### src/rtl/decode_stage_if.sv
// decode_stage_if: fetch-side and downstream-side handshake/bus signals of decode_stage
// slave  : used by decode_stage (receives in_* / fetch_complete / flush / out_ready, drives the rest)
// master : used by the environment driving the stage (fetch + downstream consumer)
interface decode_stage_if;
  logic        in_valid, in_ready, fetch_complete, flush;
  logic [31:0] in_instr, in_pc;
  logic        out_valid, out_ready;
  logic [31:0] out_pc, out_instr, imm;
  logic [4:0]  rd, rs1, rs2;
  logic [2:0]  funct3, fmt;
  logic        funct7_5;
  logic [3:0]  op_class;
  logic        uses_rs1, uses_rs2, writes_rd, illegal, decode_done;
  modport slave (
    input  in_valid, in_instr, in_pc, fetch_complete, flush, out_ready,
    output in_ready, out_valid, out_pc, out_instr, rd, rs1, rs2, funct3, funct7_5,
           imm, fmt, op_class, uses_rs1, uses_rs2, writes_rd, illegal, decode_done
  );
  modport master (
    output in_valid, in_instr, in_pc, fetch_complete, flush, out_ready,
    input  in_ready, out_valid, out_pc, out_instr, rd, rs1, rs2, funct3, funct7_5,
           imm, fmt, op_class, uses_rs1, uses_rs2, writes_rd, illegal, decode_done
  );
endinterface

### src/rtl/decode_stage.sv
// decode_stage: registered RV32 decode stage with valid/ready backpressure and end-of-program drain tracking
// Ports: clk (rising edge), reset (synchronous, active-low),
//        bus (decode_stage_if.slave): fetch handshake in_valid/in_ready/in_instr/in_pc, fetch_complete, flush,
//        downstream handshake out_valid/out_ready, decoded fields, decode_done.
// Build option: DECODE_RV32M_EN makes the M-extension encoding (opcode 0110011, funct7 0000001) decode as MULDIV.
module decode_stage (
  input  logic          clk,
  input  logic          reset,
  decode_stage_if.slave bus
);
  typedef enum logic [1:0] {RUN, DRAIN, DONE} state_t;
  localparam logic [2:0] F_R = 3'd0, F_I = 3'd1, F_S = 3'd2, F_B = 3'd3, F_U = 3'd4, F_J = 3'd5;
  localparam logic [3:0] OP_ALU = 4'd0, OP_ALUI = 4'd1, OP_LOAD = 4'd2, OP_STORE = 4'd3, OP_BRANCH = 4'd4,
                         OP_JAL = 4'd5, OP_JALR = 4'd6, OP_LUI = 4'd7, OP_AUIPC = 4'd8, OP_SYSTEM = 4'd10,
                         OP_ILL = 4'd15;
`ifdef DECODE_RV32M_EN
  localparam logic [3:0] OP_M = 4'd9;
`else
  localparam logic [3:0] OP_M = OP_ILL;
`endif
  state_t      r_state, w_state_nxt;
  logic        w_in_ready, w_accept;
  logic [31:0] w_instr, w_imm;
  logic [3:0]  w_op;
  logic [2:0]  w_fmt;
  logic        w_ill, w_u1, w_u2, w_wr;
  logic        r_valid, r_u1, r_u2, r_wr, r_ill;
  logic [31:0] r_pc, r_instr, r_imm;
  logic [3:0]  r_op;
  logic [2:0]  r_fmt;
  assign w_instr = bus.in_instr;
  // Illegal encodings keep fmt=R so the immediate falls out as 0 without extra gating.
  always_comb begin
    w_op  = OP_ILL;
    w_fmt = F_R;
    case (w_instr[6:0])
      7'b0110011: w_op = (w_instr[31:25] == 7'b0000001) ? OP_M : OP_ALU;
      7'b0010011: begin w_op = OP_ALUI;   w_fmt = F_I; end
      7'b0000011: begin w_op = OP_LOAD;   w_fmt = F_I; end
      7'b0100011: begin w_op = OP_STORE;  w_fmt = F_S; end
      7'b1100011: begin w_op = OP_BRANCH; w_fmt = F_B; end
      7'b1101111: begin w_op = OP_JAL;    w_fmt = F_J; end
      7'b1100111: begin w_op = OP_JALR;   w_fmt = F_I; end
      7'b0110111: begin w_op = OP_LUI;    w_fmt = F_U; end
      7'b0010111: begin w_op = OP_AUIPC;  w_fmt = F_U; end
      7'b1110011: begin w_op = OP_SYSTEM; w_fmt = F_I; end
      default:    w_op = OP_ILL;
    endcase
    w_ill = (w_op == OP_ILL);
    w_imm = (w_fmt == F_I) ? {{20{w_instr[31]}}, w_instr[31:20]} :
            (w_fmt == F_S) ? {{20{w_instr[31]}}, w_instr[31:25], w_instr[11:7]} :
            (w_fmt == F_B) ? {{19{w_instr[31]}}, w_instr[31], w_instr[7], w_instr[30:25], w_instr[11:8], 1'b0} :
            (w_fmt == F_U) ? {w_instr[31:12], 12'b0} :
            (w_fmt == F_J) ? {{11{w_instr[31]}}, w_instr[31], w_instr[19:12], w_instr[20], w_instr[30:21], 1'b0} :
            32'd0;
    w_u1 = !w_ill && (w_fmt <= F_B);
    w_u2 = !w_ill && (w_fmt == F_R || w_fmt == F_S || w_fmt == F_B);
    w_wr = !w_ill && (w_fmt != F_S) && (w_fmt != F_B) && (w_instr[11:7] != 5'd0);
  end
  // Flush and reset both block acceptance in the cycle they are asserted.
  always_comb begin
    w_in_ready  = reset && (r_state == RUN) && (!r_valid || bus.out_ready) && !bus.flush;
    w_accept    = bus.in_valid && w_in_ready;
    w_state_nxt = (r_state == RUN && bus.fetch_complete && !w_accept) ? DRAIN :
                  (r_state == DRAIN && (!r_valid || bus.out_ready)) ? DONE : r_state;
  end
  always_ff @(posedge clk) begin
    if (!reset) begin
      r_state <= RUN;
      r_valid <= 1'b0;
      r_pc    <= '0;
      r_instr <= '0;
      r_imm   <= '0;
      r_op    <= '0;
      r_fmt   <= '0;
      r_u1    <= 1'b0;
      r_u2    <= 1'b0;
      r_wr    <= 1'b0;
      r_ill   <= 1'b0;
    end else begin
      r_state <= w_state_nxt;
      if (w_accept) begin
        r_valid <= 1'b1;
        r_pc    <= bus.in_pc;
        r_instr <= w_instr;
        r_imm   <= w_imm;
        r_op    <= w_op;
        r_fmt   <= w_fmt;
        r_u1    <= w_u1;
        r_u2    <= w_u2;
        r_wr    <= w_wr;
        r_ill   <= w_ill;
      end else if (bus.out_ready || bus.flush) begin
        r_valid <= 1'b0;
      end
    end
  end
  assign bus.in_ready    = w_in_ready;
  assign bus.out_valid   = r_valid;
  assign bus.out_pc      = r_pc;
  assign bus.out_instr   = r_instr;
  assign bus.rd          = r_instr[11:7];
  assign bus.rs1         = r_instr[19:15];
  assign bus.rs2         = r_instr[24:20];
  assign bus.funct3      = r_instr[14:12];
  assign bus.funct7_5    = r_instr[30];
  assign bus.imm         = r_imm;
  assign bus.fmt         = r_fmt;
  assign bus.op_class    = r_op;
  assign bus.uses_rs1    = r_u1;
  assign bus.uses_rs2    = r_u2;
  assign bus.writes_rd   = r_wr;
  assign bus.illegal     = r_ill;
  assign bus.decode_done = (r_state == DONE);
endmodule

### src/flat_wrapper.sv
// flat-port wrapper written by rule: the top's interface ports become plain ports
module decode_stage_flat 
  (clk, reset, bus_in_valid, bus_in_instr, bus_in_pc, bus_fetch_complete, bus_flush, bus_out_ready, bus_in_ready, bus_out_valid, bus_out_pc, bus_out_instr, bus_rd, bus_rs1, bus_rs2, bus_funct3, bus_funct7_5, bus_imm, bus_fmt, bus_op_class, bus_uses_rs1, bus_uses_rs2, bus_writes_rd, bus_illegal, bus_decode_done);
  decode_stage_if bus_i ();
  input  logic clk;
  input  logic reset;
  input wire logic [$bits(bus_i.in_valid)-1:0] bus_in_valid;
  input wire logic [$bits(bus_i.in_instr)-1:0] bus_in_instr;
  input wire logic [$bits(bus_i.in_pc)-1:0] bus_in_pc;
  input wire logic [$bits(bus_i.fetch_complete)-1:0] bus_fetch_complete;
  input wire logic [$bits(bus_i.flush)-1:0] bus_flush;
  input wire logic [$bits(bus_i.out_ready)-1:0] bus_out_ready;
  output wire logic [$bits(bus_i.in_ready)-1:0] bus_in_ready;
  output wire logic [$bits(bus_i.out_valid)-1:0] bus_out_valid;
  output wire logic [$bits(bus_i.out_pc)-1:0] bus_out_pc;
  output wire logic [$bits(bus_i.out_instr)-1:0] bus_out_instr;
  output wire logic [$bits(bus_i.rd)-1:0] bus_rd;
  output wire logic [$bits(bus_i.rs1)-1:0] bus_rs1;
  output wire logic [$bits(bus_i.rs2)-1:0] bus_rs2;
  output wire logic [$bits(bus_i.funct3)-1:0] bus_funct3;
  output wire logic [$bits(bus_i.funct7_5)-1:0] bus_funct7_5;
  output wire logic [$bits(bus_i.imm)-1:0] bus_imm;
  output wire logic [$bits(bus_i.fmt)-1:0] bus_fmt;
  output wire logic [$bits(bus_i.op_class)-1:0] bus_op_class;
  output wire logic [$bits(bus_i.uses_rs1)-1:0] bus_uses_rs1;
  output wire logic [$bits(bus_i.uses_rs2)-1:0] bus_uses_rs2;
  output wire logic [$bits(bus_i.writes_rd)-1:0] bus_writes_rd;
  output wire logic [$bits(bus_i.illegal)-1:0] bus_illegal;
  output wire logic [$bits(bus_i.decode_done)-1:0] bus_decode_done;
  assign bus_i.in_valid = bus_in_valid;
  assign bus_i.in_instr = bus_in_instr;
  assign bus_i.in_pc = bus_in_pc;
  assign bus_i.fetch_complete = bus_fetch_complete;
  assign bus_i.flush = bus_flush;
  assign bus_i.out_ready = bus_out_ready;
  assign bus_in_ready = bus_i.in_ready;
  assign bus_out_valid = bus_i.out_valid;
  assign bus_out_pc = bus_i.out_pc;
  assign bus_out_instr = bus_i.out_instr;
  assign bus_rd = bus_i.rd;
  assign bus_rs1 = bus_i.rs1;
  assign bus_rs2 = bus_i.rs2;
  assign bus_funct3 = bus_i.funct3;
  assign bus_funct7_5 = bus_i.funct7_5;
  assign bus_imm = bus_i.imm;
  assign bus_fmt = bus_i.fmt;
  assign bus_op_class = bus_i.op_class;
  assign bus_uses_rs1 = bus_i.uses_rs1;
  assign bus_uses_rs2 = bus_i.uses_rs2;
  assign bus_writes_rd = bus_i.writes_rd;
  assign bus_illegal = bus_i.illegal;
  assign bus_decode_done = bus_i.decode_done;
  decode_stage u_core (.clk(clk), .reset(reset), .bus(bus_i));
endmodule
### config.mk
export PLATFORM = asap7
export DESIGN_NAME = decode_stage_flat
export DESIGN_NICKNAME = d
export VERILOG_FILES = /design/src/rtl/decode_stage_if.sv /design/src/rtl/decode_stage.sv /design/src/flat_wrapper.sv
export SDC_FILE = /design/constraint.sdc
export NUM_CORES = 1
export LEC_CHECK = 0
export BUFFER_PORTS_ARGS = -buffer_cell BUFx2_ASAP7_75t_R
export CAP_MARGIN = 20
export CORE_ASPECT_RATIO = 0.9
export CORE_MARGIN = 1
export CORE_UTILIZATION = 52
export CORNER = WC
export CTS_CLUSTER_DIAMETER = 10
export DETAILED_ROUTE_END_ITERATION = 7
export PLACE_DENSITY = 0.92
export SETUP_SLACK_MARGIN = 50.0
export SLEW_MARGIN = 20
export SYNTH_ARGS = -nofsm -noshare
export SYNTH_HDL_FRONTEND = slang
export SYNTH_SLANG_ARGS = --single-unit
### constraint.sdc
# times in ps, capacitances in fF
create_clock -name clk -period 445 [get_ports clk]
set_input_delay 89 -clock clk [delete_from_list [all_inputs] [get_ports clk]]
set_output_delay 89 -clock clk [all_outputs]
set_load 1 [all_outputs]
# Word level (Yosys, flattened, before mapping)
# Index checks and enable logic that the tools add are counted.
[word_totals]
register_bits = 110
in_bits = 70
[op_classes]
n_lt_le_gt_ge = 1
eq_ne = 21
mux = 12
bitwise = 1
n_reduce_logical = 28
[ops]
columns = ["operator", "n"]
rows = [
  ["two-way mux 32 bit", 5],
  ["case mux 4 bit (10 select lines)", 1],
  ["equality test 7 bit (second input constant)", 4],
  ["equality test 7 x 6 -> 1 bit (second input constant)", 3],
  ["case mux 3 bit (5 select lines)", 1],
  ["equality test 7 x 5 -> 1 bit (second input constant)", 2],
  ["logical AND 1 bit", 12],
  ["equality test 7 x 1 -> 1 bit (second input constant)", 1],
  ["equality test 7 x 2 -> 1 bit (second input constant)", 1],
  ["equality test 3 x 2 -> 1 bit (second input constant)", 2],
  ["equality test 3 bit (second input constant)", 2],
  ["!= test 3 x 2 -> 1 bit (second input constant)", 2],
  ["nonzero test 5 bit", 1],
  ["equality test 4 bit (second input constant)", 1],
  ["logical NOT 1 bit", 4],
  ["logical OR 1 bit", 4],
  ["two-way mux 1 bit", 4],
  ["two-way mux 4 bit", 1],
  ["nonzero test 2 bit", 2],
  ["OR reduction 2 bit", 2],
  ["OR reduction 4 bit", 1],
  ["equality test 3 x 1 -> 1 bit (second input constant)", 1],
  ["less-or-equal comparator 3 x 2 -> 1 bit (second input constant)", 1],
  ["logical NOT 3 bit", 1],
  ["4 further kinds", 4],
]

# Logic depth before layout (Yosys ltp)
# Gate-level depths: netlist of the first run.
[logic_depth]
word_depth = 9
mapped_depth = 8

# Least setup slack after synthesis of the first run
# Ideal clock, no wire load.
[synth_path]
path_type = "reg2reg"
startpoint = "register u_core.r_valid (netlist: u_core.bus.out_valid)"
endpoint = "register u_core.r_imm[0] (netlist: u_core.bus.imm[0])"
setup_ps = 28.3
t_arrival_ps = 375.9
t_required_ps = 416.7
setup_slack_ps = 40.8
path_stages_with_launch = 7
path_buffers = 2
period_less_slack_ps = 404.2
cell_sequence = "DFFHQNx1 -> OA21x2 -> AND5x2 -> BUFx2 -> BUFx2 -> AND3x1 -> OA21x2"
[synth_between]
elab_chain_len = 5
[synth_lines]
columns = ["element", "line_no", "rtl"]
rows = [
  ["start, declared", "decode_stage.sv:27", "logic r_valid, r_u1, r_u2, r_wr, r_ill;"],
  ["start signal, assigned", "decode_stage.sv:70", "r_valid <= 1'b0;"],
  ["start signal, assigned", "decode_stage.sv:83", "r_valid <= 1'b1;"],
  ["start signal, assigned", "decode_stage.sv:94", "r_valid <= 1'b0;"],
  ["logical NOT 1 bit", "decode_stage.sv:62", "w_in_ready = reset && (r_state == RUN) && (!r_valid || bus.out_ready) && !bus.flush;"],
  ["logical OR 1 bit", "decode_stage.sv:62", ""],
  ["logical AND 1 bit (2 in a row)", "decode_stage.sv:62", ""],
  ["logical AND 1 bit", "decode_stage.sv:63", "w_accept = bus.in_valid && w_in_ready;"],
  ["end signal, assigned", "decode_stage.sv:86", "r_imm <= w_imm;"],
  ["end, declared", "decode_stage.sv:28", "logic [31:0] r_pc, r_instr, r_imm;"],
]
# No other way between the ends.
# A chain may end at the register's enable or synchronous reset.

# Final worst setup path of the first run
[layout_path]
startpoint = "register u_core.r_state[1]"
endpoint = "output port bus_in_ready"
[layout_between]
elab_chain_len = 4
[layout_lines]
columns = ["element", "line_no", "rtl"]
rows = [
  ["start, declared", "decode_stage.sv:21", "state_t r_state, w_state_nxt;"],
  ["start signal, assigned", "decode_stage.sv:81", "r_state <= w_state_nxt;"],
  ["logical NOT 2 bit", "decode_stage.sv:62", ""],
  ["logical AND 1 bit (3 in a row)", "decode_stage.sv:62", ""],
  ["end, declared", "flat_wrapper.sv:13", "output wire logic [$bits(bus_i.in_ready)-1:0] bus_in_ready;"],
]
# No other way between the ends.

==> metrics.sh, run 1 <==
OUTCOME='completed'
IO_PINS=199
R2R_PATH_END='u_core.r_state[0]$_SDFFE_PN0P_'
MIN-DELAY-PATH-CLASS='input pin to flip-flop'
TIMING.REG2REG.SETUP_SLACK_PS=45
MAX-VDD-IR-DROP_mV=2.40
PATH_CELLS='OA21x2, AND4x2, BUFx3'
DRC_ERRORS=0
CRIT_PATH_TOP_DELAY_CELL='DFFHQNx1_ASAP7_75t_R'
FIRST_GLOBAL_VIAS=5388
PLACEMENTROWS=42
FIN_SETUP_TNS_PS=0
FLOORPLAN.INITIALDENSITY_PCT=53.6
R2R.WORST_PATH.CELLS=7
FINAL_CORE_UTILIZATION_PCT=63.2
FIN_NETS=849
SYNTH-MAIN-FF-CELL='DFFHQNx1_ASAP7_75t_R'
FINAL_CELL_MIX='222 x BUFx2_ASAP7_75t_R, 118 x INVx1_ASAP7_75t_R, 110 x DFFHQNx1_ASAP7_75t_R, 66 x OA211x2_ASAP7_75t_R, 58 x OA21x2_ASAP7_75t_R'
DIE_AREA_UM2=204
DRT_ITER0_MARKERS=129
POST_DP_AREA_UM2=87.6
TOTALWIRELENGTH_UM=1760
SYN2LAYOUT_AREA_GROWTH_PCT=18.0
TIMING.CRITICAL_PATH.ARRIVAL_PS=313
SYNTH_AREA_LEADER_CELL='DFFHQNx1_ASAP7_75t_R'
REPORT.FINAL.SLEW_VIOL_COUNT=0
M2WIRELENGTH_UM=650
CLOCK.FMAX_MHz=2490
GRT_REMAINING_OVERFLOW=0
DR_WL_M4_UM=224
TIMING.FINAL.WS_SETUP_PS=43.1
CTS_TREE='built'
PATH_CLK_SLEW_PS=46
HOLDPATHEND='u_core.bus.out_valid$_SDFFE_PN0P_'
CTS-ROOT-TO-SINK-BUFFERS=2
CP_DATA_REQUIRED_TIME_PS=356
POST_ROUTE_CELLS_DRIVE_ABOVE_1_SHARE_PCT=58.9
CRIT_TYPE='flip-flop to primary output'
CTS.SINKS=110
MAXIMUM_NUMBER_OF_PINS_ON_ONE_NET_BEFORE_GLOBAL_ROUTE_REPAIR=61
WORST-PATH-BUF-INV=1
PLACE_INST=833
DIE_WIDTH_UM=14.9
FINAL_NUMBER_OF_HOLD_VIOLATING_ENDPOINTS=0
LAYOUTNONFILLERINSTCOUNT=868
POST_SYNTH_MAIN_AREA_CONTRIBUTORS='DFFHQNx1_ASAP7_75t_R 41%, BUFx2_ASAP7_75t_R 11%, OA211x2_ASAP7_75t_R 9.8%'
DETAILROUTE.WIRELENGTH.M3_UM=801
INSERTION_DELAY_PS=98
WIRE_PER_INST_UM=2.03
FIRST_PASS_GRT_WIRE_LENGTH_UM=2620
POSTSYNTHREGISTERBITS=110
WORST_HOLD_PATH.NUM_CELLS=3
POSTSYNTHCELLCOUNT=657
MAPPEDNETLISTAREA_UM2=78.4
DESIGN_AREA_UM2=92.5
SYN_NETS=727
FINCLKSKEW_PS=6.27
SYNTH_CELL_TYPES=31
POST-LAYOUT-TOTAL-POWER_uW=490
CRITPATHTOPFAMILY='flip-flops'
TIMING_WORST_SLEW_PIN_VALUE_PS=110
TOPROUTINGLAYERUSED='M5'
P_PER_AREA_nW_PER_UM2=5290
YOSYSWARNINGCOUNT=1
SYNTH_TOP_CELL_AREA_SHARE_PCT=40.9
P_LEAK_nW=1390
PLACE.DETAILED.HPWL_UM=1300
LAYOUT_COMMONEST_CELL='BUFx2_ASAP7_75t_R'
SETUP_VIOL=0
TIMING.RR.START='u_core.bus.out_valid$_SDFFE_PN0P_'
WORST_SLEW_MARGIN_RELATIVE_TO_ITS_LIMIT_PCT=65.7
CRITICAL_PATH_DEPTH=3
PLACE_WS_PS=7.91
CTS-BUFFERS-INSERTED=9
MAX_STAGE_DELAY_PS=88
ANT_NETS=0
CLOCK_TREE.ROOT_CELL='BUFx4_ASAP7_75t_R'
IO_BUFFER_COUNT=198
FLOORPLAN.DIE.HEIGHT_UM=13.6
DETAIL_ROUTE.VIAS_PER_CELL=6.89
SYNTH-SEQ-AREA-SHARE_PCT=40.9
ANTENNADIODECOUNT=0
POST_SYNTH.CELL_AREA_AVG_UM2=0.119
WHS_PS=26.2
PERIOD_NEEDED_PS=402
DR.PASS1.ITERS=4
GLOBAL_PLACEMENT_ROUTABILITY_CONGESTION=0.562
TIMING.CRITICAL_PATH.TO_TYPE='primary output'
ASYNC_FLOP_SHARE_PCT=0
NUM_VIAS=5981
CAP_VIOLATIONS=0
WORST_HOLD_STARTPOINT='bus_flush'
RSZ0062_AT_GRT='true'
CTS_H_TREE_LVLS=3
FIN_CRIT_SH_PCT=90.3
COMBINED_GLOBAL_ROUTE_UTILIZATION_OF_ALL_METAL_LAYERS_PCT=10.0
CRIT_FANOUT=3
CORE_AREA_UM2=146
STARTPOINT_CLASS='flip-flop'
Yosys cell counts (2+ instances only):
master	count
AND2x2_ASAP7_75t_R	19
AND3x1_ASAP7_75t_R	6
AND4x1_ASAP7_75t_R	12
AND5x1_ASAP7_75t_R	3
AO21x1_ASAP7_75t_R	12
AO221x1_ASAP7_75t_R	5
AO22x1_ASAP7_75t_R	10
AO32x1_ASAP7_75t_R	11
BUFx2_ASAP7_75t_R	114
BUFx3_ASAP7_75t_R	10
BUFx6f_ASAP7_75t_R	4
DFFHQNx1_ASAP7_75t_R	110
INVx1_ASAP7_75t_R	118
NAND2x1_ASAP7_75t_R	7
NOR2x1_ASAP7_75t_R	17
OA211x2_ASAP7_75t_R	66
OA21x2_ASAP7_75t_R	58
OR2x2_ASAP7_75t_R	56
OR3x1_ASAP7_75t_R	6
OR4x1_ASAP7_75t_R	2
worst min-delay path, stage by stage:
cell,delay [ps]
BUFx2_ASAP7_75t_R,22
OR3x1_ASAP7_75t_R,26
AOI21x1_ASAP7_75t_R,14
power breakdown:
part	leakage [nW]	switching [mW]	internal (mW)
clock network	44.6	0.0755	0.0780
registers	286	0.00309	0.244
logic	1060	0.0382	0.0494
total	1390	0.117	0.372
registers in the layout, indices dropped and copies added, names as in the netlist:
signal                count
u_core.bus.writes_rd      1
u_core.bus.out_valid      1
u_core.bus.fmt            3
u_core.bus.imm           32
u_core.bus.illegal        1
u_core.bus.out_pc        32
u_core.bus.uses_rs2       1
u_core.bus.op_class       4
u_core.r_state            2
u_core.bus.out_instr     32
u_core.bus.uses_rs1       1
cell families after synthesis:
| group | share of synthesized area, % |
|---|---|
| AOI/OAI and AO/OA | 23.7 |
| xor gates and xnor gates | 0.409 |
| buffers and inverters | 19.0 |
| DFF | 40.9 |
| and+or+nand+nor | 16.0 |
layout make-up:
type / count / area, um^2
clock buffer: 14 / 2.19
clock inverter: 2 / 0.175
fill: 768 / 53.8
inverter: 118 / 5.16
multi-input combinational: 301 / 31.4
sequential: 110 / 32.1
tap: 84 / 2.45
timing repair buffer: 239 / 19.1
per-layer routing:
metal	vias to the layer above	track usage [%]
M1	2306	-
M2	3050	22.9
M3	511	18.8
M4	114	4.32
M5	0	3.03
M6	0	0
M7	-	0
what timing repair did:
action | 4_1_cts | 5_1_grt
setup buffers | 7 | 6
gates resized for setup | 5 | 9
endpoints found under the setup margin | 102 | 67
pin swaps | 2 | 1
gates cloned | 0 | 2
hold buffers | 0 | 0
how the worst max path moves through the flow:
stage / start / end / slack, ps
5_1_grt: u_core.bus.out_valid$_SDFFE_PN0P_ / bus_in_ready / 28
6_report: u_core.r_state[1]$_SDFFE_PP0P_ / bus_in_ready / 43
3_5_place_dp: bus_in_instr[2] / u_core.bus.imm[16]$_SDFFE_PN0P_ / 8
3_3_place_gp: bus_in_instr[2] / u_core.bus.imm[18]$_SDFFE_PN0P_ / 13
4_1_cts: u_core.bus.out_valid$_SDFFE_PN0P_ / bus_in_ready / 40
2_1_floorplan: u_core.bus.out_valid$_SDFFE_PN0P_ / u_core.bus.imm[0]$_SDFFE_PN0P_ / 51
Note: power is estimated with default switching activity, not from simulation.
==> inputs of run 2 (changes only) <==
==> constraint.sdc (replaced) <==
# times in ps, capacitances in fF
create_clock -name clk -period 380 [get_ports clk]
set_input_delay 76 -clock clk [delete_from_list [all_inputs] [get_ports clk]]
set_output_delay 76 -clock clk [all_outputs]
set_load 1 [all_outputs]
==> run 2 against run 1 <==
Net effect: final cell count rose by 5.8%; cell area rose by 8.7%; clock skew rose by 1.8 ps; worst setup slack got worse by 75 ps; utilization rose by 5.5 points; global-route usage rose by 0.77 points; register-to-register slack got worse by 77 ps; sequential share of layout area fell by 2.8 points; critical path depth rose by 5; via count rose by 2.5%; the run now ends with setup timing unresolved; first-iteration DRC count rose by 51%.
==> metrics.sh, run 2 (synthesized netlist as in run 1, its figures left out) <==
CLOCK.FMAX_MHz=2430
POST_ROUTE_CELLS_DRIVE_ABOVE_1_SHARE_PCT=64.3  # +5.3 points
RSZ0062_AT_GRT='true'
CRIT_PATH_TOP_DELAY_CELL='DFFHQNx1_ASAP7_75t_R'
DETAILROUTE.WIRELENGTH.M3_UM=849  # +6.0%
MAXIMUM_NUMBER_OF_PINS_ON_ONE_NET_BEFORE_GLOBAL_ROUTE_REPAIR=71  # +16%
LAYOUT_COMMONEST_CELL='BUFx2_ASAP7_75t_R'
CP_DATA_REQUIRED_TIME_PS=474  # +118 ps
POWER.SHARE.SWITCHING_PCT=23.9  # +0.032 points
TIMING.CRITICAL_PATH.TO_TYPE='flip-flop'
CTS-BUFFERS-INSERTED=9  # unchanged
MAX-VDD-IR-DROP_mV=2.69  # +12%
FINCLKSKEW_PS=8.11  # +1.85 ps
GRT_REMAINING_OVERFLOW=0  # unchanged
INTERNAL_POWER_uW=442  # +19%
POWER.SWITCHING_uW=139  # +19%
SYN2LAYOUT_AREA_GROWTH_PCT=28.3
SETUP_VIOL=102  # +102
FINAL_CELL_MIX='231 x BUFx2_ASAP7_75t_R, 110 x INVx1_ASAP7_75t_R, 110 x DFFHQNx1_ASAP7_75t_R, 66 x OA211x2_ASAP7_75t_R, 59 x OA21x2_ASAP7_75t_R'
IO_BUFFER_COUNT=198  # unchanged
CRIT_PATH_START='u_core.bus.out_valid$_SDFFE_PN0P_'
FIN_NETS=901  # +6.1%
M2WIRELENGTH_UM=700  # +7.7%
SHARE_SEQ_OF_TOTAL_POWER_PCT=49.7  # -0.9 points
TIMING.RR.START='u_core.bus.out_valid$_SDFFE_PN0P_'
CAP_VIOLATIONS=0  # unchanged
OUTCOME='finished, violations left'
PLACE.DETAILED.HPWL_UM=1340  # +3.0%
FIRST_GLOBAL_VIAS=5538  # +2.8%
ANTENNADIODECOUNT=0  # unchanged
DIE_AREA_UM2=204  # unchanged
MAX_STAGE_DELAY_PS=87  # about the same
TOPROUTINGLAYERUSED='M6'
PLACE_WS_PS=-38.5  # -46.4 ps
P_LEAK_nW=1680  # +20%
DETAIL_ROUTE.VIAS_PER_CELL=6.68  # -3.1%
CRITPATHTOPFAMILY='compound AO/OA/AOI/OAI gates'
CTS.SINKS=110  # unchanged
FIRST_PASS_GRT_WIRE_LENGTH_UM=2800  # +6.8%
CRIT_TYPE='flip-flop to flip-flop'
PERIOD_NEEDED_PS=412
CTS-ROOT-TO-SINK-BUFFERS=2  # unchanged
PLACE_INST=867  # +4.1%
CORE_AREA_UM2=146  # unchanged
IO_PINS=199  # unchanged
INSERTION_DELAY_PS=99  # about the same
CTS_H_TREE_LVLS=3  # unchanged
FAILED_CHECKS='setup timing'
TIMING_WORST_SLEW_PIN_VALUE_PS=209  # +99.3 ps
FLOORPLAN.DIE.HEIGHT_UM=13.6  # unchanged
WIRE_PER_INST_UM=2.00  # -1.4%
ANT_NETS=0  # unchanged
NUM_VIAS=6129  # +2.5%
REPORT.FINAL.SLEW_VIOL_COUNT=0  # unchanged
P_PER_AREA_nW_PER_UM2=5800  # +9.5%
WORST_SLEW_MARGIN_RELATIVE_TO_ITS_LIMIT_PCT=34.7  # -31 points
FLOORPLAN.INITIALDENSITY_PCT=53.6  # unchanged
GLOBAL_PLACEMENT_ROUTABILITY_CONGESTION=0.561  # -0.32%
COMBINED_GLOBAL_ROUTE_UTILIZATION_OF_ALL_METAL_LAYERS_PCT=10.8  # +0.77 points
CTSHOLDBUFFERS=0  # unchanged
FINAL_CORE_UTILIZATION_PCT=68.7  # +5.5 points
TIMING.FINAL.WS_SETUP_PS=-32.2  # -75.3 ps
DRT_ITER0_MARKERS=195  # +51%
STARTPOINT_CLASS='flip-flop'
PLACEMENTROWS=42  # unchanged
CLOCK_POWER_SHARE_PCT=29.7  # -1.6 points
PATH_CELLS='OA21x2, BUFx3, AND4x2, BUFx2, NAND2x2, BUFx6f, AO221x1, OA211x2'
P_COMB_SHARE_PCT=20.6  # +2.5 points
FINAL_NUMBER_OF_HOLD_VIOLATING_ENDPOINTS=0  # unchanged
PATH_CLK_SLEW_PS=44  # -2 ps
DR.PASS1.ITERS=4  # unchanged
CLOCK_TREE.ROOT_CELL='BUFx4_ASAP7_75t_R'
CRIT_FANOUT=8  # +5
DIE_WIDTH_UM=14.9  # unchanged
WORST-PATH-BUF-INV=3  # +2
CTS_TREE='built'
LAYOUTNONFILLERINSTCOUNT=918  # +5.8%
TOTALWIRELENGTH_UM=1840  # +4.3%
DR_WL_M4_UM=213  # -4.9%
MIN-DELAY-PATH-CLASS='input pin to flip-flop'
TIMING.CRITICAL_PATH.ARRIVAL_PS=506  # +193 ps
DRC_ERRORS=0  # unchanged
FIN_CRIT_SH_PCT=108
WORST_HOLD_STARTPOINT='bus_flush'
## run 2: path summary, 6_finish.rpt
| check | end | slack (ps) | cells after the start |
|---|---|---|---|
| worst min-delay path | u_core.bus.out_valid$_SDFFE_PN0P_ | 14 | 3 |
| worst max-delay path | u_core.bus.fmt[0]$_SDFFE_PN0P_ | -32 | 8 |
| worst min register to register | u_core.bus.illegal$_SDFFE_PN0P_ | 97 | 2 |
| worst max register to register | u_core.bus.fmt[0]$_SDFFE_PN0P_ | -32 | 8 |
## run 2: final cells by class
type | count | area [um^2]
clock buffers | 12 | 2.00
clock inverters | 2 | 0.219
fillers | 671 | 45.8
inverters | 118 | 5.29
multi-input cells | 302 | 32.4
flip-flops and latches | 110 | 32.1
well taps | 84 | 2.45
repair buffers | 290 | 26.2
## run 2: what timing repair did
| item | CTS | global route |
|---|---|---|
| resized for setup | 65 | 37 |
| cloned | 11 | 1 |
| pin swaps | 13 | 2 |
| setup endpoints to repair | 118 | 131 |
| setup buffers | 20 | 5 |
## run 2: tightest hold or removal path, cell delays in order
cell and delay, ps:
BUFx2_ASAP7_75t_R 22, OR3x1_ASAP7_75t_R 27, AOI21x1_ASAP7_75t_R 14
## run 2: metrics by stage
step	hold slack [ps]	setup TNS [ps]	power, mW	instance area (um^2)
after detailed placement	97.8	-1992	0.405	90.9
after CTS	9.32	-1026	0.582	99.1
after global placement	98.7	-1690	0.404	90.9
final	14.3	-1277	0.583	101
after global routing	7.69	-2476	0.599	101
after floorplan	93.1	-116	0.378	79.6
## run 2: power groups by stage
stage          registers (mW)  logic, mW  clock network, mW
6_report                0.290      0.120              0.173
5_1_grt                 0.291      0.125              0.183
4_1_cts                 0.290      0.117              0.175
3_5_place_dp            0.302      0.103                  0
3_3_place_gp            0.302      0.102                  0
2_1_floorplan           0.302     0.0763                  0
## run 2: routing by layer
layer / global-route usage [%] / up-vias
M4: 4.32 / 105
M2: 25.0 / 3128
M7: 0 / -
M3: 20.5 / 483
M5: 2.89 / 3
M6: 0 / 0
M1: - / 2410
